`config.mk`:
```
export PLATFORM = asap7
export DESIGN_NAME = rgb_key_ctrl
export DESIGN_NICKNAME = d
export VERILOG_FILES = /design/src/rtl/rgb_key_ctrl.sv
export SDC_FILE = /design/constraint.sdc
export NUM_CORES = 1
export LEC_CHECK = 0
export CAP_MARGIN = 25
export CELL_PAD_IN_SITES_DETAIL_PLACEMENT = 1
export CELL_PAD_IN_SITES_GLOBAL_PLACEMENT = 1
export CORE_UTILIZATION = 45
export CORNER = BC
export DETAILED_ROUTE_END_ITERATION = 8
export DONT_BUFFER_PORTS = 1
export PLACE_DENSITY = 0.84
export SYNTH_ARGS = -nofsm -noshare
export SYNTH_HDL_FRONTEND = slang
export SYNTH_SLANG_ARGS = --single-unit
```
`constraint.sdc`:
```
# times in ps, capacitances in fF
create_clock -name i_clk -period 750 [get_ports i_clk]
set_clock_uncertainty 5 [all_clocks]
set_input_delay 187.5 -clock i_clk [delete_from_list [all_inputs] [get_ports i_clk]]
set_output_delay 187.5 -clock i_clk [all_outputs]
set_load 1 [all_outputs]
```
`src/rtl/rgb_key_ctrl.sv`:
```
// -----------------------------------------------------------------------------
// rgb_key_ctrl
// Control stage for the rainbow breathing light. Debounces the speed and mode
// push-buttons, keeps the breathing-speed index and the display mode, and
// produces the duty-step strobe that paces the PWM ramp generators.
//
// Ports
//   i_clk         system clock, all logic on the rising edge
//   i_rst         synchronous reset, active high
//   i_key_spd_n   raw speed button, active low, asynchronous
//   i_key_mode_n  raw mode button, active low, asynchronous
//   o_speed       speed index, 0 = slowest .. 3 = fastest
//   o_mode        00 rainbow, 01 single LED, 10 dual LED sync
//   o_step_tick   one-cycle duty-step strobe
//   o_spd_evt     one-cycle pulse whenever o_speed changes
//
// Speed key FSM
//   state  | meaning
//   S_IDLE | speed key released, waiting for a debounced press
//   S_HELD | key held, hold counter running toward a long press
//   S_LONG | long press taken, waiting for release (no increment)
// -----------------------------------------------------------------------------
module rgb_key_ctrl #(
    parameter int DB_CYC   = 1000000,
    parameter int LONG_CYC = 50000000,
    parameter int BASE_DIV = 250000
) (
    input  logic       i_clk,
    input  logic       i_rst,
    input  logic       i_key_spd_n,
    input  logic       i_key_mode_n,
    output logic [1:0] o_speed,
    output logic [1:0] o_mode,
    output logic       o_step_tick,
    output logic       o_spd_evt
);

    localparam int          K_SPD     = 0;
    localparam int          K_MODE    = 1;
    localparam logic [31:0] DB_LAST   = 32'(DB_CYC - 1);
    localparam logic [31:0] LONG_LAST = 32'(LONG_CYC - 1);

    typedef enum logic [1:0] {
        S_IDLE = 2'd0,
        S_HELD = 2'd1,
        S_LONG = 2'd2
    } state_t;

    logic [1:0]  w_key_raw;
    logic [1:0]  r_sync1;
    logic [1:0]  r_sync2;
    logic [1:0]  r_db;
    logic [31:0] r_db_cnt [2];
    logic [1:0]  w_acc;
    logic [1:0]  w_press;
    logic [1:0]  w_rel;

    state_t      r_state;
    state_t      w_state_next;
    logic [31:0] r_hold;
    logic [31:0] w_hold_next;
    logic [1:0]  r_speed;
    logic [1:0]  w_speed_next;
    logic        w_spd_chg;
    logic        r_spd_evt;

    logic [1:0]  r_mode;

    logic [31:0] r_tick_cnt;
    logic [31:0] w_tick_cnt_next;
    logic [31:0] w_tick_last;
    logic        r_tick;

    assign w_key_raw = {i_key_mode_n, i_key_spd_n};

    // Acceptance is decoded from the current counter so that the debounced
    // state and the events it triggers update on the same edge.
    always_comb begin
        w_acc   = '0;
        w_press = '0;
        w_rel   = '0;
        for (int k = 0; k < 2; k++) begin
            w_acc[k]   = (r_sync2[k] != r_db[k]) && (r_db_cnt[k] == DB_LAST);
            w_press[k] = w_acc[k] && !r_sync2[k];
            w_rel[k]   = w_acc[k] && r_sync2[k];
        end
    end

    always_ff @(posedge i_clk) begin
        if (i_rst) begin
            r_sync1 <= '1;
            r_sync2 <= '1;
            r_db    <= '1;
            for (int k = 0; k < 2; k++) begin
                r_db_cnt[k] <= '0;
            end
        end else begin
            r_sync1 <= w_key_raw;
            r_sync2 <= r_sync1;
            for (int k = 0; k < 2; k++) begin
                if (r_sync2[k] == r_db[k]) begin
                    r_db_cnt[k] <= '0;
                end else if (w_acc[k]) begin
                    r_db[k]     <= r_sync2[k];
                    r_db_cnt[k] <= '0;
                end else begin
                    r_db_cnt[k] <= r_db_cnt[k] + 32'd1;
                end
            end
        end
    end

    always_ff @(posedge i_clk) begin
        if (i_rst) begin
            r_mode <= 2'b00;
        end else if (w_press[K_MODE]) begin
            case (r_mode)
                2'b00:   r_mode <= 2'b01;
                2'b01:   r_mode <= 2'b10;
                default: r_mode <= 2'b00;
            endcase
        end
    end

    always_ff @(posedge i_clk) begin
        if (i_rst) begin
            r_state   <= S_IDLE;
            r_hold    <= '0;
            r_speed   <= 2'b01;
            r_spd_evt <= 1'b0;
        end else begin
            r_state   <= w_state_next;
            r_hold    <= w_hold_next;
            r_speed   <= w_speed_next;
            r_spd_evt <= w_spd_chg;
        end
    end

    always_comb begin
        w_state_next = r_state;
        w_hold_next  = r_hold;
        w_speed_next = r_speed;
        w_spd_chg    = 1'b0;
        case (r_state)
            S_IDLE: begin
                if (w_press[K_SPD]) begin
                    w_state_next = S_HELD;
                    w_hold_next  = '0;
                end
            end
            S_HELD: begin
                // Release wins over the long-press threshold in the same cycle.
                if (w_rel[K_SPD]) begin
                    w_speed_next = r_speed + 2'd1;
                    w_spd_chg    = 1'b1;
                    w_state_next = S_IDLE;
                end else if (r_hold == LONG_LAST) begin
                    w_speed_next = 2'b01;
                    w_spd_chg    = (r_speed != 2'b01);
                    w_state_next = S_LONG;
                end else begin
                    w_hold_next = r_hold + 32'd1;
                end
            end
            S_LONG: begin
                if (w_rel[K_SPD]) begin
                    w_state_next = S_IDLE;
                end
            end
            default: begin
                w_state_next = S_IDLE;
            end
        endcase
    end

    // Period is BASE_DIV << (3 - speed); a speed change restarts the count
    // and suppresses any tick that would have landed on that edge.
    assign w_tick_last = (32'(BASE_DIV) << (2'd3 - r_speed)) - 32'd1;

    always_comb begin
        w_tick_cnt_next = r_tick_cnt + 32'd1;
        if (w_spd_chg || (r_tick_cnt >= w_tick_last)) begin
            w_tick_cnt_next = '0;
        end
    end

    always_ff @(posedge i_clk) begin
        if (i_rst) begin
            r_tick_cnt <= '0;
            r_tick     <= 1'b0;
        end else begin
            r_tick_cnt <= w_tick_cnt_next;
            r_tick     <= !w_spd_chg && (w_tick_cnt_next == w_tick_last);
        end
    end

    assign o_speed     = r_speed;
    assign o_mode      = r_mode;
    assign o_step_tick = r_tick;
    assign o_spd_evt   = r_spd_evt;

endmodule

```
`asap7_excerpts/config.mk`:
```
# From asap7/config.mk (excerpt)
# A value set with ?= is a default, which the design's own settings replace.
export DONT_USE_CELLS          = *x1p*_ASAP7* *xp*_ASAP7*
export DONT_USE_CELLS          += SDF* ICG*
export MIN_ROUTING_LAYER       ?= M2
export MIN_CLK_ROUTING_LAYER   ?= M4
export MAX_ROUTING_LAYER       ?= M7
```
`asap7_excerpts/tech.lef`:
```
# From asap7/lef/asap7_tech_1x_201209.lef (excerpt)
LAYER M2
  TYPE ROUTING ;
  DIRECTION HORIZONTAL ;
  WIDTH 0.018 ;
  PITCH 0.045 0.036 ;
END M2
LAYER M3
  TYPE ROUTING ;
  DIRECTION VERTICAL ;
  PITCH 0.036 ;
  WIDTH 0.018 ;
END M3
LAYER M4
  TYPE ROUTING ;
  DIRECTION HORIZONTAL ;
  PITCH 0.048 ;
  WIDTH 0.024 ;
END M4
LAYER M5
  TYPE ROUTING ;
  DIRECTION VERTICAL ;
  PITCH 0.048 ;
  WIDTH 0.024 ;
END M5
LAYER M6
  TYPE ROUTING ;
  DIRECTION HORIZONTAL ;
  PITCH 0.064 ;
  WIDTH 0.032 ;
END M6
LAYER M7
  TYPE ROUTING ;
  DIRECTION VERTICAL ;
  PITCH 0.064 ;
  WIDTH 0.032 ;
  TYPE ROUTING ;
  DIRECTION VERTICAL ;
END M7
# From asap7/lef/asap7sc7p5t_28_R_1x_220121a.lef (excerpt)
SITE asap7sc7p5t
  CLASS CORE ;
  SIZE 0.054 BY 0.270 ;
END asap7sc7p5t
```
`asap7_excerpts/setRC.tcl`:
```
# From asap7/setRC.tcl (excerpt)
# Resistance in kohm and capacitance in fF, per um of wire. Final timing uses extracted values instead.
set_layer_rc -layer M2 -resistance 4.62311E-02 -capacitance 1.84542E-01
set_layer_rc -layer M3 -resistance 3.63251E-02 -capacitance 1.53955E-01
set_layer_rc -layer M4 -resistance 2.03083E-02 -capacitance 1.89434E-01
set_layer_rc -layer M5 -resistance 1.93005E-02 -capacitance 1.71593E-01
set_layer_rc -layer M6 -resistance 1.18619E-02 -capacitance 1.76146E-01
set_layer_rc -layer M7 -resistance 1.25311E-02 -capacitance 1.47030E-01
set_wire_rc -signal -resistance 3.23151E-02 -capacitance 1.73323E-01
set_wire_rc -clock -resistance 5.13971E-02 -capacitance 1.44549E-01
```
`asap7_excerpts/cells.lib`:
```
/* Excerpt of the cell library that the flow read, with its values unchanged. It holds, for a
   selection of cell families, the type with the most instances after synthesis of the first run.
   Some cells of the worst setup path after layout of the first run are included. Some of that
   path's arcs have their delay table, with only the index points near the path's slews and loads.
   All files have the units and conditions of the first. Other cells, attributes and tables are
   omitted. */
/* asap7/lib/NLDM/asap7sc7p5t_INVBUF_RVT_FF_nldm_220122.lib.gz */
library (asap7sc7p5t_INVBUF_RVT_FF_nldm_211120) {
  delay_model : table_lookup;
  capacitive_load_unit (1,ff);
  leakage_power_unit : "1pW";
  time_unit : "1ps";
  voltage_unit : "1V";
  nom_temperature : 0;
  nom_voltage : 0.77;
  operating_conditions (PVT_0P77V_0C) {
    process : 1;
    temperature : 0;
    voltage : 0.77;
  }
  lu_table_template (delay_template_7x7_x1) {
    variable_1 : input_net_transition;
    variable_2 : total_output_net_capacitance;
  }
  cell (INVx1_ASAP7_75t_R) {
    area : 0.04374;
    leakage_power () {
      value : 32.6162;
    }
    pin (Y) {
      direction : output;
      function : "!A";
      max_capacitance : 46.08;
      timing () {
        related_pin : "A";
        timing_sense : negative_unate;
        timing_type : combinational;
        cell_fall (delay_template_7x7_x1) {
          index_1 ("40, 80, 160");
          index_2 ("5.76, 11.52");
          values ( \
            "27.2499, 40.9069", \
            "35.6269, 53.035", \
            "45.8437, 69.4384" \
          );
        }
      }
    }
    pin (A) {
      direction : input;
      capacitance : 0.683716;
    }
  }
}
/* asap7/lib/NLDM/asap7sc7p5t_SIMPLE_RVT_FF_nldm_211120.lib.gz */
library (asap7sc7p5t_SIMPLE_RVT_FF_nldm_250407) {
  cell (AND3x1_ASAP7_75t_R) {
    area : 0.08748;
    cell_leakage_power : 64.4823;
    leakage_power () {
      value : 64.4823;
    }
    pin (Y) {
      direction : output;
      function : "(A * B * C)";
      max_capacitance : 46.08;
    }
    pin (A) {
      direction : input;
      capacitance : 0.653322;
    }
    pin (B) {
      direction : input;
      capacitance : 0.612447;
    }
    pin (C) {
      direction : input;
      capacitance : 0.645417;
    }
  }
  cell (NAND2x1_ASAP7_75t_R) {
    area : 0.08748;
    cell_leakage_power : 73.0228;
    leakage_power () {
      value : 73.0228;
    }
    pin (Y) {
      direction : output;
      function : "(!A) + (!B)";
      max_capacitance : 46.08;
    }
    pin (A) {
      direction : input;
      capacitance : 1.07898;
    }
    pin (B) {
      direction : input;
      capacitance : 1.08055;
    }
  }
  cell (OR3x1_ASAP7_75t_R) {
    area : 0.08748;
    cell_leakage_power : 72.8067;
    leakage_power () {
      value : 72.8067;
    }
    pin (Y) {
      direction : output;
      function : "(A) + (B) + (C)";
      max_capacitance : 46.08;
    }
    pin (A) {
      direction : input;
      capacitance : 0.653695;
    }
    pin (B) {
      direction : input;
      capacitance : 0.613187;
    }
    pin (C) {
      direction : input;
      capacitance : 0.646268;
    }
  }
}
/* asap7/lib/NLDM/asap7sc7p5t_SEQ_RVT_FF_nldm_220123.lib */
library (asap7sc7p5t_SEQ_RVT_FF_nldm_220123) {
  lu_table_template (delay_template_7x7) {
    variable_1 : input_net_transition;
    variable_2 : total_output_net_capacitance;
  }
  cell (DFFHQNx1_ASAP7_75t_R) {
    area : 0.2916;
    leakage_power () {
      value : 150.698;
    }
    pin (QN) {
      direction : output;
      function : "IQN";
      max_capacitance : 46.08;
      timing () {
        related_pin : "CLK";
        timing_sense : non_unate;
        timing_type : rising_edge;
        cell_rise (delay_template_7x7) {
          index_1 ("10, 20");
          index_2 ("11.52, 23.04");
          values ( \
            "69.1807, 99.5755", \
            "71.7458, 102.15" \
          );
        }
      }
    }
    pin (CLK) {
      direction : input;
      capacitance : 0.52201;
    }
    pin (D) {
      direction : input;
      capacitance : 0.62135;
    }
    ff (IQN,IQNN) {
      clocked_on : "CLK";
      next_state : "!D";
    }
  }
}
```
Yosys cells after proc, flatten, opt, wreduce, memory -nomap -nowiden
Memories as Yosys holds them, arrays and structs flattened.
Index checks and enable logic that the tools add are counted.
{"block": "op_classes", "bitwise": 8, "n_lt_le_gt_ge": 1, "reduce_logical": 19, "muxes": 46, "n_shift": 1, "addsub": 7, "eq_ne": 17}
{"cell": "$mux W32", "count": 10}
{"cell": "$add A32 B1 Y32 const B", "count": 4}
{"cell": "$eq A32 B20 Y1 const B", "count": 2}
{"cell": "$pmux W32 S2", "count": 1}
{"cell": "$eq A32 B26 Y1 const B", "count": 1}
{"cell": "$eq A32 B32 Y1", "count": 1}
{"cell": "$ge A32 B32 Y1", "count": 1}
{"cell": "$shl A18 B2 Y32 const A", "count": 1}
{"cell": "$sub A32 B1 Y32 const B", "count": 1}
{"cell": "$mux W1", "count": 27}
{"cell": "$mux W2", "count": 6}
{"cell": "$ne A2 B2 Y1 const B", "count": 4}
{"cell": "$logic_and A1 B1 Y1", "count": 6}
{"cell": "$or A1 B1 Y1", "count": 6}
{"cell": "$pmux W2 S3", "count": 1}
{"cell": "$reduce_and A2 Y1", "count": 3}
{"cell": "$eq A2 B1 Y1 const B", "count": 2}
{"cell": "$logic_not A2 Y1", "count": 2}
{"cell": "$pmux W2 S2", "count": 1}
{"cell": "$reduce_and A4 Y1", "count": 1}
{"cell": "$reduce_bool A2 Y1", "count": 2}
{"cell": "$logic_not A1 Y1", "count": 3}
{"cell": "$ne A3 B3 Y1 const B", "count": 1}
{"cell": "$reduce_and A3 Y1", "count": 1}
{"cell": "other kinds (8)", "count": 11}
{"block": "totals", "word_cells": 111, "inputBits": 4, "memories": 1, "regBits": 78, "out_inout_bits": 6, "ram_bits": 64}
{"name": "r_db_cnt", "depth": 2, "width": 32, "rd": 2, "rd_ports_with_merged_regs": 0, "wr": 2, "line": "53", "text": "logic [31:0] r_db_cnt [2];"}

Depth between registers and ports, before layout
Gate-level depths: netlist of the first run.
{"block": "logic_depth", "depth_word": 9, "depth_mapped": 11}

Worst setup path before layout of the first run
OpenSTA, ideal clock, no wires.
{"block": "synth_path", "path_type": "register to register", "startpoint": "memory r_db_cnt[0][0]", "endpoint": "memory r_db_cnt[0][31]", "path_buffers": 1, "arrival_ps": 349.4, "path_stages_with_launch": 11, "t_required_ps": 730.1, "setup_slack_ps": 380.7, "path_cell_list": "DFFHQNx1 > OR5x1 > OR5x1 > OR4x1 > BUFx3 > OR5x1 > OR3x1 > OR3x1 > OR3x1 > XOR2x2 > AND2x4"}
{"item": "start, declared", "line": "53"}

Worst setup path after layout of the first run
{"block": "layout_path", "startpoint": "register r_speed[0], in the netlist o_speed[0]", "endpoint": "output port o_speed[0]"}
{"item": "start, declared", "line": "62", "text": "logic [1:0] r_speed;"}
{"item": "start signal, assigned", "line": "134", "text": "r_speed <= w_speed_next;"}
{"item": "end, declared", "line": "32", "text": "output logic [1:0] o_speed,"}
No word-level cell between the ends.

Cells and area after synthesis of the first run, for the excerpt's cell types
{"cell": "DFFHQNx1", "count": 131, "area_um2": 38.200}
{"cell": "AND3x1", "count": 78, "area_um2": 6.823}
{"cell": "NAND2x1", "count": 61, "area_um2": 5.336}
{"cell": "OR3x1", "count": 58, "area_um2": 5.074}
{"cell": "INVx1", "count": 50, "area_um2": 2.187}
{"cell": "types not in the excerpt (26)", "count": 363, "area_um2": 39.045}
{"cell": "all cells", "count": 741, "area_um2": 96.665}

Cell delays on the worst setup path of the routed design of the first run
Loads are pin plus wire capacitance. Wire resistance can move a delay away from a plain table lookup.
{"block": "layout_launch", "path_type": "register to output", "launch_clock_arrival_ps": 61.0}
{"cell": "DFFHQNx1", "pins": "CLK to QN", "edge_in_out": "rise to rise", "input_wire_delay_ps": 0.0, "input_transition_ps": 10.9, "fanout": 24, "output_load_fF": 22.96, "arc_delay_ps": 98.1, "t_out_ps": 159.1}
{"cell": "INVx1", "pins": "A to Y", "edge_in_out": "rise to fall", "input_wire_delay_ps": 3.8, "input_transition_ps": 147.1, "fanout": 10, "output_load_fF": 9.36, "arc_delay_ps": 57.7, "t_out_ps": 220.6}
{"block": "layout_capture", "arrival_ps": 221.1, "t_required_ps": 557.5, "setup_slack_ps": 336.4}

==> metrics.md, run 1 <==
| Metric | Value |
|---|---|
| Synthesized Nets | 745 |
| Post-DP HPWL | 1220 um |
| Global-route total usage across every layer | 7.85% |
| Chip width | 16.7 um |
| Area of the core | 209 um^2 |
| Area grow syn2layout | 5.75% |
| Filler cells | 1316 |
| Setup Crit Path Kind | reg2out |
| Reg2Reg Setup Slack | 344 ps |
| Compound-cell area share of the yosys netlist | 14.1% |
| Cts hold-fix bufs | 0 |
| Most common cell after layout, fill and taps aside | DFFHQNx1 |
| Clk slew on worst S/H paths | 11 ps |
| Sequential area share after synthesis | 39.5% |
| Top Family by Delay on Critical Path | flip-flops |
| RSZ-0062 raised after global routing | no |
| Drt initial violations | 152 |
| Initial core utilization | 46.3% |
| Total clock sinks | 131 |
| Final nets | 732 |
| Final WL | 1750 um |
| Post-synth top area cell | DFFHQNx1 |
| Req. time, crit path | 558 ps |
| Power Density | 5310 mW/mm^2 |
| M2 wire length | 704 um |
| Post-cts sizing count | 0 |
| Largest net degree at the start of global routing | 33 |
| Vias per cell | 7.52 |
| DIE AREA | 277 um^2 |
| CTS tree | done |
| Avg WL per Cell | 2.07 um |
| F_max | 2420 MHz |
| Synthesized area | 96.7 um^2 |
| Post-route insts no fill | 844 |
| Worst-Skew Late Latency | 62 ps |
| # IOs | 10 |
| Pwr Total | 543 uW |
| First-pass iteration count of the detailed router | 3 |
| M4 WL post-DR | 96 um |
| Vias | 6345 |
| Synthesized-area fraction occupied by and/or/nand/nor cells | 35.1% |
| M3 routed WL | 921 um |
| Root buffer cell | BUFx4 |
| CP cell instances | INVx1 |
| Routability Congestion | 0.574 |
| Synth top area share | 39.5% |
| Synthesized flop and latch total | 131 |
| Leakage power | 65.4 nW |
| Fraction of layout instances using a drive strength above 1 | 25.2% |
| Syn_area_per_cell | 0.130 um^2 |
| Main combinational cell family by area after synthesis | simple AND/OR/NAND/NOR gates |
| Maxcap violations | 0 |
| Worst hold path class | reg2reg |
| Vias in the first global route | 6253 |
| ANT nets after route | 0 |
| Max IR drop VDD | 1710 uV |
| Critical path arrival | 221 ps |
| Most frequent cells in the layout | DFFHQNx1, AND3x1, NAND2x1 |
| Nature of the critical path startpoint | register |
| Synth Warn # | 1 |
| CP endpoint kind | primary output |
| Row count | 53 |
| Cts bufs inserted | 17 |
| Gr ovfl total | 0 |
| Final slew viol count | 0 |
| Slew @ Worst Pin | 161 ps |
| Htree depth | 4 |
| Fin crit period | 414 ps |
| DRC | 0 |
| Run status | completed |
| Critical path peak fanout | 24 |
| Adder-cell share of the synthesized area | 0% |
| Final setup viols | 0 |
| Crit path buf inv count | 1 |
| Post-synthesis instance total | 741 |
| Endpoints failing hold | 0 |
| I/O Buffers | 0 |
| Placed Cells | 815 |
| CP max stage delay | 98 ps |
| Fin Hold WS | 23.2 ps |
| Setup TNS | 0 ps |
| Synth top area cells | DFFHQNx1, AND3x1, NAND2x1 |
| Synth unique cells | 31 |
| Die H | 16.7 um |
| Ant. Diodes | 0 |
| Global-route wire length before repair | 2930 um |
| Crit-path slowest cell | DFFHQNx1 |
| Relative slew margins | 49.8% |
| CTS Buffer Depth | 2 |
| XOR/XNOR Fraction of Synth Area | 6.64% |
| Tcrit/Tclk final | 55.1% |
| Postcts setup bufs | 0 |
[per-layer routing]
layer,share of wire [%],global-route usage (%),vias up
M1,-,-,2561
M2,40,17.6,3552
M3,53,16.3,204
M4,5.5,2.26,28
M5,1.5,1.89,0
M6,0,0,0
M7,0,0,-
[flip-flops by register name, summed over array words and instances, names as in the netlist]
signal and cells:
r_hold 32, o_speed 2, o_spd_evt 1, o_step_tick 1, r_sync1 2, r_db 2
r_tick_cnt 21, o_mode 2, r_sync2 2, r_db_cnt 64, r_state 2
[metrics by stage]
| stage | instance area (um^2) | util [%] | worst slack [ps] |
|---|---|---|---|
| 4_1_cts | 102 | 49.0 | 336 |
| 5_1_grt | 102 | 49.0 | 324 |
| 2_1_floorplan | 96.7 | - | 381 |
| 3_3_place_gp | 97.4 | 46.7 | 361 |
| 3_5_place_dp | 97.4 | 46.7 | 350 |
| 6_report | 102 | 49.0 | 336 |
[logic make-up (layout without fill, tap and decap cells)]
group,after synthesis,count (layout)
and+or+nand+nor,371,371
AOI/OAI and AO/OA,117,117
DFF,131,131
xor gates and xnor gates,40,40
buffers and inverters,82,79
[cells in the mapped netlist]
| cell type | count |
|---|---|
| BUFx3 | 1 |
| OA211x2 | 9 |
| OA22x2 | 1 |
| AO221x1 | 5 |
| AO21x1 | 21 |
| NAND2x1 | 61 |
| XNOR2x2 | 14 |
| AND4x1 | 12 |
| AND5x1 | 4 |
| DFFHQNx1 | 131 |
| INVx1 | 50 |
| OAI21x1 | 35 |
| AO211x2 | 1 |
| OR5x1 | 22 |
| AO22x1 | 2 |
| OR4x1 | 25 |
| OA21x2 | 19 |
| AOI22x1 | 2 |
| NOR2x1 | 25 |
| XOR2x2 | 26 |
| AO31x2 | 2 |
| BUFx2 | 31 |
| AND2x4 | 1 |
| OR3x1 | 58 |
| AOI21x1 | 15 |
| AND3x1 | 78 |
| OAI22x1 | 1 |
| OR2x2 | 35 |
| NAND3x1 | 1 |
| AND2x2 | 49 |
| AOI211x1 | 4 |
[layout make-up]
cell class	count	area, um^2	area share, %
clock buffers	27	4.64	4.54
clock inverters	2	0.175	0.171
inverters	50	2.19	2.14
multi-input cells	528	53.9	52.8
flip-flops and latches	131	38.2	37.4
well taps	106	3.09	3.02
[path summary, 6_finish.rpt]
check,end,cells past startpoint,from
max,o_speed[0],1,o_speed[0]$_SDFFE_PP1P_
max reg2reg,r_tick_cnt[17]$_SDFF_PP0_,9,o_speed[0]$_SDFFE_PP1P_
min reg2reg,r_sync2[0]$_SDFF_PP1_,1,r_sync1[0]$_SDFF_PP1_
min,r_sync2[0]$_SDFF_PP1_,1,r_sync1[0]$_SDFF_PP1_
[where the power goes]
part	internal (mW)	total [mW]	switching, mW
Combinational	0.00212	0.00581	0.00364
Sequential	0.265	0.266	0.00134
Clock	0.166	0.271	0.105
Total	0.433	0.543	0.109
No activity file was read; power rests on OpenSTA's default activity.
==> run 2, diff against run 1 <==
clock period = 399 ps   (was 750 ps; I/O delays follow)
==> metrics.md, run 2 (synthesis results as in run 1) <==
| Metric | Value |
|---|---|
| Final nets | 739 (was 732) |
| Crit-path slowest cell | DFFHQNx1 (unchanged) |
| Top reg by flops | r_db_cnt (unchanged) |
| Fraction of layout instances using a drive strength above 1 | 26.2% (was 25.2%) |
| Area of the core | 209 um^2 (unchanged) |
| # IOs | 10 (unchanged) |
| Placed Cells | 822 (was 815) |
| Setup TNS | 0 ps (unchanged) |
| Req. time, crit path | 447 ps (was 558 ps) |
| Final slew viol count | 0 (unchanged) |
| Area grow syn2layout | 8.54% (was 5.75%) |
| Power Density | 11400 mW/mm^2 (was 5310 mW/mm^2) |
| Drt initial violations | 124 (was 152) |
| Tcrit/Tclk final | 91.8% |
| Post-route insts no fill | 854 (was 844) |
| RR Startpoint | r_db_cnt[0][0]$_SDFF_PN0_ (was o_speed[0]$_SDFFE_PP1P_) |
| WHS Endpoint | r_sync2[0]$_SDFF_PP1_ (unchanged) |
| Leakage power | 68.7 nW (was 65.4 nW) |
| Critical path peak fanout | 5 (was 24) |
| Slew @ Worst Pin | 159 ps (was 161 ps) |
| Final setup viols | 0 (unchanged) |
| Vias | 6275 (was 6345) |
| Final WL | 1790 um (was 1750 um) |
| ANT nets after route | 0 (unchanged) |
| Worst R2R End | r_db_cnt[0][31]$_SDFF_PN0_ (was r_tick_cnt[17]$_SDFF_PP0_) |
| Max IR drop VDD | 4500 uV (was 1710 uV) |
| Worst Slack Setup Final | 32.9 ps (was 336 ps) |
| Worst hold start | r_sync1[0]$_SDFF_PP1_ (unchanged) |
| Worst r2r path cells | 9 (unchanged) |
| CP endpoint kind | register (was primary output) |
| CTS Buffer Depth | 2 (unchanged) |
| Initial core utilization | 46.3% (unchanged) |
| Post-cts sizing count | 0 (unchanged) |
| Vias in the first global route | 6320 (was 6253) |
| CP max stage delay | 49 ps (was 98 ps) |
| I/O Buffers | 0 (unchanged) |
| Relative slew margins | 50.5% (was 49.8%) |
| Root buffer cell | BUFx4 (unchanged) |
| CP cell instances | OR5x1, OR5x1, OR4x1, OR5x1, OR3x1, OR3x1, OR3x1, XOR2x2, AND2x4 (was INVx1) |
| Reg2Reg Setup Slack | 33 ps (was 344 ps) |
| Critical path arrival | 414 ps (was 221 ps) |
| Chip width | 16.7 um (unchanged) |
| Clk slew on worst S/H paths | 12 ps (was 11 ps) |
| Fin crit period | 366 ps |
| First-pass iteration count of the detailed router | 4 (was 3) |
| Worst hold path class | reg2reg (unchanged) |
| RSZ-0062 raised after global routing | no (unchanged) |
| Worst-Skew Late Latency | 64 ps (was 62 ps) |
| Total clock sinks | 131 (unchanged) |
| Maxcap violations | 0 (unchanged) |
| Nature of the critical path startpoint | register (unchanged) |
| Global-route total usage across every layer | 8.01% (was 7.85%) |
| Largest net degree at the start of global routing | 33 (unchanged) |
| Most common cell after layout, fill and taps aside | DFFHQNx1 (unchanged) |
| Global-route wire length before repair | 2980 um (was 2930 um) |
| Top Family by Delay on Critical Path | simple AND/OR/NAND/NOR gates (was flip-flops) |
| Largest registers | r_db_cnt x64, r_hold x32, r_tick_cnt x21 (unchanged) |
| Die H | 16.7 um (unchanged) |
| Setup Crit Path Kind | reg2reg (was reg2out) |
| Hold Crit Depth | 1 (unchanged) |
| Row count | 53 (unchanged) |
| CTS tree | done (unchanged) |
| Endpoints failing hold | 0 (unchanged) |
| Max reg flops | 64 (unchanged) |
| Postcts setup bufs | 0 (unchanged) |
| Htree depth | 4 (unchanged) |
| Crit path buf inv count | 0 (was 1) |
| F_max | 2730 MHz |
| Avg WL per Cell | 2.10 um (was 2.07 um) |
| DIE AREA | 277 um^2 (unchanged) |
| Vias per cell | 7.35 (was 7.52) |
| Most frequent cells in the layout | DFFHQNx1, AND3x1, NAND2x1 (unchanged) |
| Gr ovfl total | 0 (unchanged) |
| Cts bufs inserted | 17 (unchanged) |
| DRC | 0 (unchanged) |
| Dpl ws | 28.2 ps (was 350 ps) |
| Post-DP HPWL | 1280 um (was 1220 um) |
| Run status | completed (unchanged) |
| Cts hold-fix bufs | 0 (unchanged) |
| Ant. Diodes | 0 (unchanged) |
| Routability Congestion | 0.574 (about the same) |
[run 2: cell count changes in the layout (fill, tap and decap cells not counted)]
cell | previous run | this run
INVx3 | 1 | 3
BUFx2 | 3 | 2
BUFx12 | 2 | 3
BUFx24 | 0 | 5
BUFx4f | 5 | 0
BUFx6f | 0 | 1
INVx6 | 0 | 1
BUFx3 | 0 | 6
[run 2: metal layers]
layer / global-route usage, % / wire length, um
M2: 17.4 / 711
M4: 2.27 / 97
M3: 17.3 / 957
M5: 1.67 / 26
M6: 0 / 0
M7: 0 / 0
[run 2: worst max path at each step]
stage | startpoint | end | slack [ps] | depth (start not counted)
6_report | r_db_cnt[0][0]$_SDFF_PN0_ | r_db_cnt[0][31]$_SDFF_PN0_ | 33 | 9
5_1_grt | r_db_cnt[0][0]$_SDFF_PN0_ | r_db_cnt[0][31]$_SDFF_PN0_ | 23 | 9
4_1_cts | r_db_cnt[0][0]$_SDFF_PN0_ | r_db_cnt[0][31]$_SDFF_PN0_ | 32 | 9
3_5_place_dp | r_db_cnt[0][0]$_SDFF_PN0_ | r_db_cnt[0][31]$_SDFF_PN0_ | 28 | 9
3_3_place_gp | r_db_cnt[0][0]$_SDFF_PN0_ | r_db_cnt[0][31]$_SDFF_PN0_ | 35 | 9
2_1_floorplan | r_db_cnt[0][0]$_SDFF_PN0_ | r_db_cnt[0][31]$_SDFF_PN0_ | 30 | 10
[run 2: area by class of cell]
| class | count | area (um^2) |
|---|---|---|
| inverters | 50 | 2.19 |
| repair buffers | 7 | 0.671 |
| fillers | 1305 | 104 |
| flip-flops and latches | 131 | 38.2 |
| clock buffers | 27 | 6.40 |
| well taps | 106 | 3.09 |
| clock inverters | 5 | 0.437 |
| multi-input cells | 528 | 53.9 |
[run 2: power by group]
| part | total, mW | internal [mW] | leakage [nW] | switching, mW |
|---|---|---|---|---|
| combinational | 0.0114 | 0.00423 | 40.8 | 0.00709 |
| sequential | 0.500 | 0.498 | 21.4 | 0.00246 |
| clock | 0.689 | 0.467 | 6.59 | 0.222 |
| total | 1.20 | 0.969 | 68.7 | 0.232 |
[run 2: per-stage QoR]
| step | cell area (um^2) | utilization [%] | hold slack (ps) | power, mW |
|---|---|---|---|---|
| floorplan | 96.7 | - | 25.4 | 0.528 |
| finish | 105 | 50.3 | 26.4 | 1.20 |
| detailed placement | 98.1 | 47.0 | 26.0 | 0.527 |
| global placement | 98.1 | 47.0 | 25.7 | 0.527 |
| global route | 105 | 50.3 | 24.4 | 1.22 |
| CTS | 105 | 50.3 | 24.7 | 1.21 |
[run 2: worst register-to-register path, delay by kind of cell, from the launching register on]
kind | cells | stage delay [ps]
flip-flops | 1 | 49
AND/OR/NAND/NOR | 8 | 279
XOR/XNOR | 1 | 26
==> run 3, diff against run 2 <==
CTS_BUF_LIST = BUFx4_ASAP7_75t_R   (was default)
==> metrics.md, run 3 (synthesis results as in run 1) <==
| Metric | Value |
|---|---|
| RSZ-0062 raised after global routing | no (unchanged) |
| Post-DP HPWL | 1280 um (unchanged) |
| F_max | 2720 MHz (was 2730 MHz) |
| CP cell instances | OR5x1, OR5x1, OR4x1, OR5x1, OR3x1, OR3x1, OR3x1, XOR2x2, AND2x4 (unchanged) |
| Vias per cell | 7.35 (about the same) |
| Req. time, crit path | 441 ps (was 447 ps) |
| Crit path buf inv count | 0 (unchanged) |
| DRC | 0 (unchanged) |
| Power Density | 8330 mW/mm^2 (was 11400 mW/mm^2) |
| Tcrit/Tclk final | 92.1% (was 91.8%) |
| CTS tree | done (unchanged) |
| Final nets | 739 (unchanged) |
| Worst-Skew Late Latency | 56 ps (was 64 ps) |
| Clk pwr share | 39.6% (was 57.4%) |
| Fin crit period | 368 ps (was 366 ps) |
| Worst hold start | r_sync1[0]$_SDFF_PP1_ (unchanged) |
| Cts hold-fix bufs | 0 (unchanged) |
| Top reg by flops | r_db_cnt (unchanged) |
| I/O Buffers | 0 (unchanged) |
| CTS Buffer Depth | 2 (unchanged) |
| DIE AREA | 277 um^2 (unchanged) |
| Worst r2r path cells | 9 (unchanged) |
| Net Switching | 212 uW (was 232 uW) |
| Flop pwr share | 59.0% (was 41.7%) |
| Most frequent cells in the layout | DFFHQNx1, AND3x1, NAND2x1 (unchanged) |
| Int Power | 629 uW (was 969 uW) |
| Root buffer cell | BUFx4 (unchanged) |
| Maxcap violations | 0 (unchanged) |
| Final WL | 1760 um (was 1790 um) |
| Drt initial violations | 136 (was 124) |
| Critical path arrival | 410 ps (was 414 ps) |
| Initial core utilization | 46.3% (unchanged) |
| Chip width | 16.7 um (unchanged) |
| Crit-path slowest cell | DFFHQNx1 (unchanged) |
| Setup Crit Path Kind | reg2reg (unchanged) |
| Top Family by Delay on Critical Path | simple AND/OR/NAND/NOR gates (unchanged) |
| Post-cts sizing count | 0 (unchanged) |
| Final slew viol count | 0 (unchanged) |
| Fraction of layout instances using a drive strength above 1 | 26.2% (unchanged) |
| Worst hold path class | reg2reg (unchanged) |
| Hold Crit Depth | 1 (unchanged) |
| Nature of the critical path startpoint | register (unchanged) |
| Die H | 16.7 um (unchanged) |
| Final setup viols | 0 (unchanged) |
| Run status | completed (unchanged) |
| RR Startpoint | r_db_cnt[0][0]$_SDFF_PN0_ (unchanged) |
| Comb pwr share | 1.4% (was 0.9%) |
| Pwr Total | 842 uW (was 1.20 mW) |
| Leakage power | 64.3 nW (was 68.7 nW) |
| Total clock sinks | 131 (unchanged) |
| Largest registers | r_db_cnt x64, r_hold x32, r_tick_cnt x21 (unchanged) |
| WHS Endpoint | r_sync2[0]$_SDFF_PP1_ (unchanged) |
| Routability Congestion | 0.574 (unchanged) |
| Htree depth | 4 (unchanged) |
| Worst Slack Setup Final | 31.4 ps (was 32.9 ps) |
| Filler cells | 1334 (was 1305) |
| Relative slew margins | 50.6% (was 50.5%) |
| Reg2Reg Setup Slack | 31 ps (was 33 ps) |
| Clk slew on worst S/H paths | 18 ps (was 12 ps) |
| Vias | 6273 (was 6275) |
| Slew @ Worst Pin | 158 ps (was 159 ps) |
| Global-route wire length before repair | 2930 um (was 2980 um) |
| Endpoints failing hold | 0 (unchanged) |
| # IOs | 10 (unchanged) |
| Dpl ws | 28.2 ps (unchanged) |
| Postcts setup bufs | 0 (unchanged) |
| ANT nets after route | 0 (unchanged) |
| Setup TNS | 0 ps (unchanged) |
| Area of the core | 209 um^2 (unchanged) |
| CP max stage delay | 51 ps (was 49 ps) |
| Area grow syn2layout | 4.56% (was 8.54%) |
| Worst R2R End | r_db_cnt[0][31]$_SDFF_PN0_ (unchanged) |
| Global-route total usage across every layer | 7.89% (was 8.01%) |
| Avg WL per Cell | 2.06 um (was 2.10 um) |
| Cts bufs inserted | 17 (unchanged) |
| CP endpoint kind | register (unchanged) |
| Critical path peak fanout | 5 (unchanged) |
| Most common cell after layout, fill and taps aside | DFFHQNx1 (unchanged) |
| Largest net degree at the start of global routing | 33 (unchanged) |
| Max reg flops | 64 (unchanged) |
| Sw frac | 25.2% (was 19.3%) |
| Row count | 53 (unchanged) |
| First-pass iteration count of the detailed router | 4 (unchanged) |
| Ant. Diodes | 0 (unchanged) |
| Vias in the first global route | 6276 (was 6320) |
| Gr ovfl total | 0 (unchanged) |
| Max IR drop VDD | 2720 uV (was 4500 uV) |
==> run 3: per-layer routing <==
layer / track usage (%) / vias up / routed length (um)
M7: 0 / - / 0
M6: 0 / 0 / 0
M5: 2.06 / 0 / 31
M4: 2.12 / 23 / 95
M3: 16.7 / 201 / 921
M2: 17.3 / 3471 / 714
M1: - / 2578 / -
==> run 3: worst max-delay path by stage <==
stage                                         start                         end  cells after the start  slack, ps
after floorplan           r_db_cnt[0][0]$_SDFF_PN0_  r_db_cnt[0][31]$_SDFF_PN0_                     10         30
after global placement    r_db_cnt[0][0]$_SDFF_PN0_  r_db_cnt[0][31]$_SDFF_PN0_                      9         35
after detailed placement  r_db_cnt[0][0]$_SDFF_PN0_  r_db_cnt[0][31]$_SDFF_PN0_                      9         28
after CTS                 r_db_cnt[0][0]$_SDFF_PN0_  r_db_cnt[0][31]$_SDFF_PN0_                      9         31
after global routing      r_db_cnt[0][0]$_SDFF_PN0_  r_db_cnt[0][31]$_SDFF_PN0_                      9         23
final                     r_db_cnt[0][0]$_SDFF_PN0_  r_db_cnt[0][31]$_SDFF_PN0_                      9         31
==> run 3: power groups by stage <==
stage / logic [mW] / clock network [mW] / registers (mW)
6_report: 0.0114 / 0.334 / 0.497
4_1_cts: 0.0115 / 0.338 / 0.497
3_5_place_dp: 0.0115 / 0 / 0.516
5_1_grt: 0.0120 / 0.353 / 0.496
2_1_floorplan: 0.0124 / 0 / 0.516
3_3_place_gp: 0.0111 / 0 / 0.516
==> run 3: layout make-up <==
cell class                 count  area, um^2  share of cell area (%)
clock buffer                  19        1.94                    1.92
sequential                   131        38.2                    37.8
tap                          106        3.09                    3.06
inverter                      50        2.19                    2.16
multi-input combinational    528        53.9                    53.4
timing repair buffer           7       0.671                   0.664
clock inverter                13        1.05                    1.04
==> run 3: per-stage QoR <==
| stage | util (%) | std cells | cell area [um^2] | hold slack [ps] |
|---|---|---|---|---|
| 5_1_grt | 48.4 | 854 | 101 | 27.1 |
| 2_1_floorplan | - | 741 | 96.7 | 25.4 |
| 3_3_place_gp | 47.0 | 822 | 98.1 | 25.7 |
| 6_report | 48.4 | 854 | 101 | 26.0 |
| 3_5_place_dp | 47.0 | 822 | 98.1 | 26.0 |
| 4_1_cts | 48.4 | 854 | 101 | 26.2 |
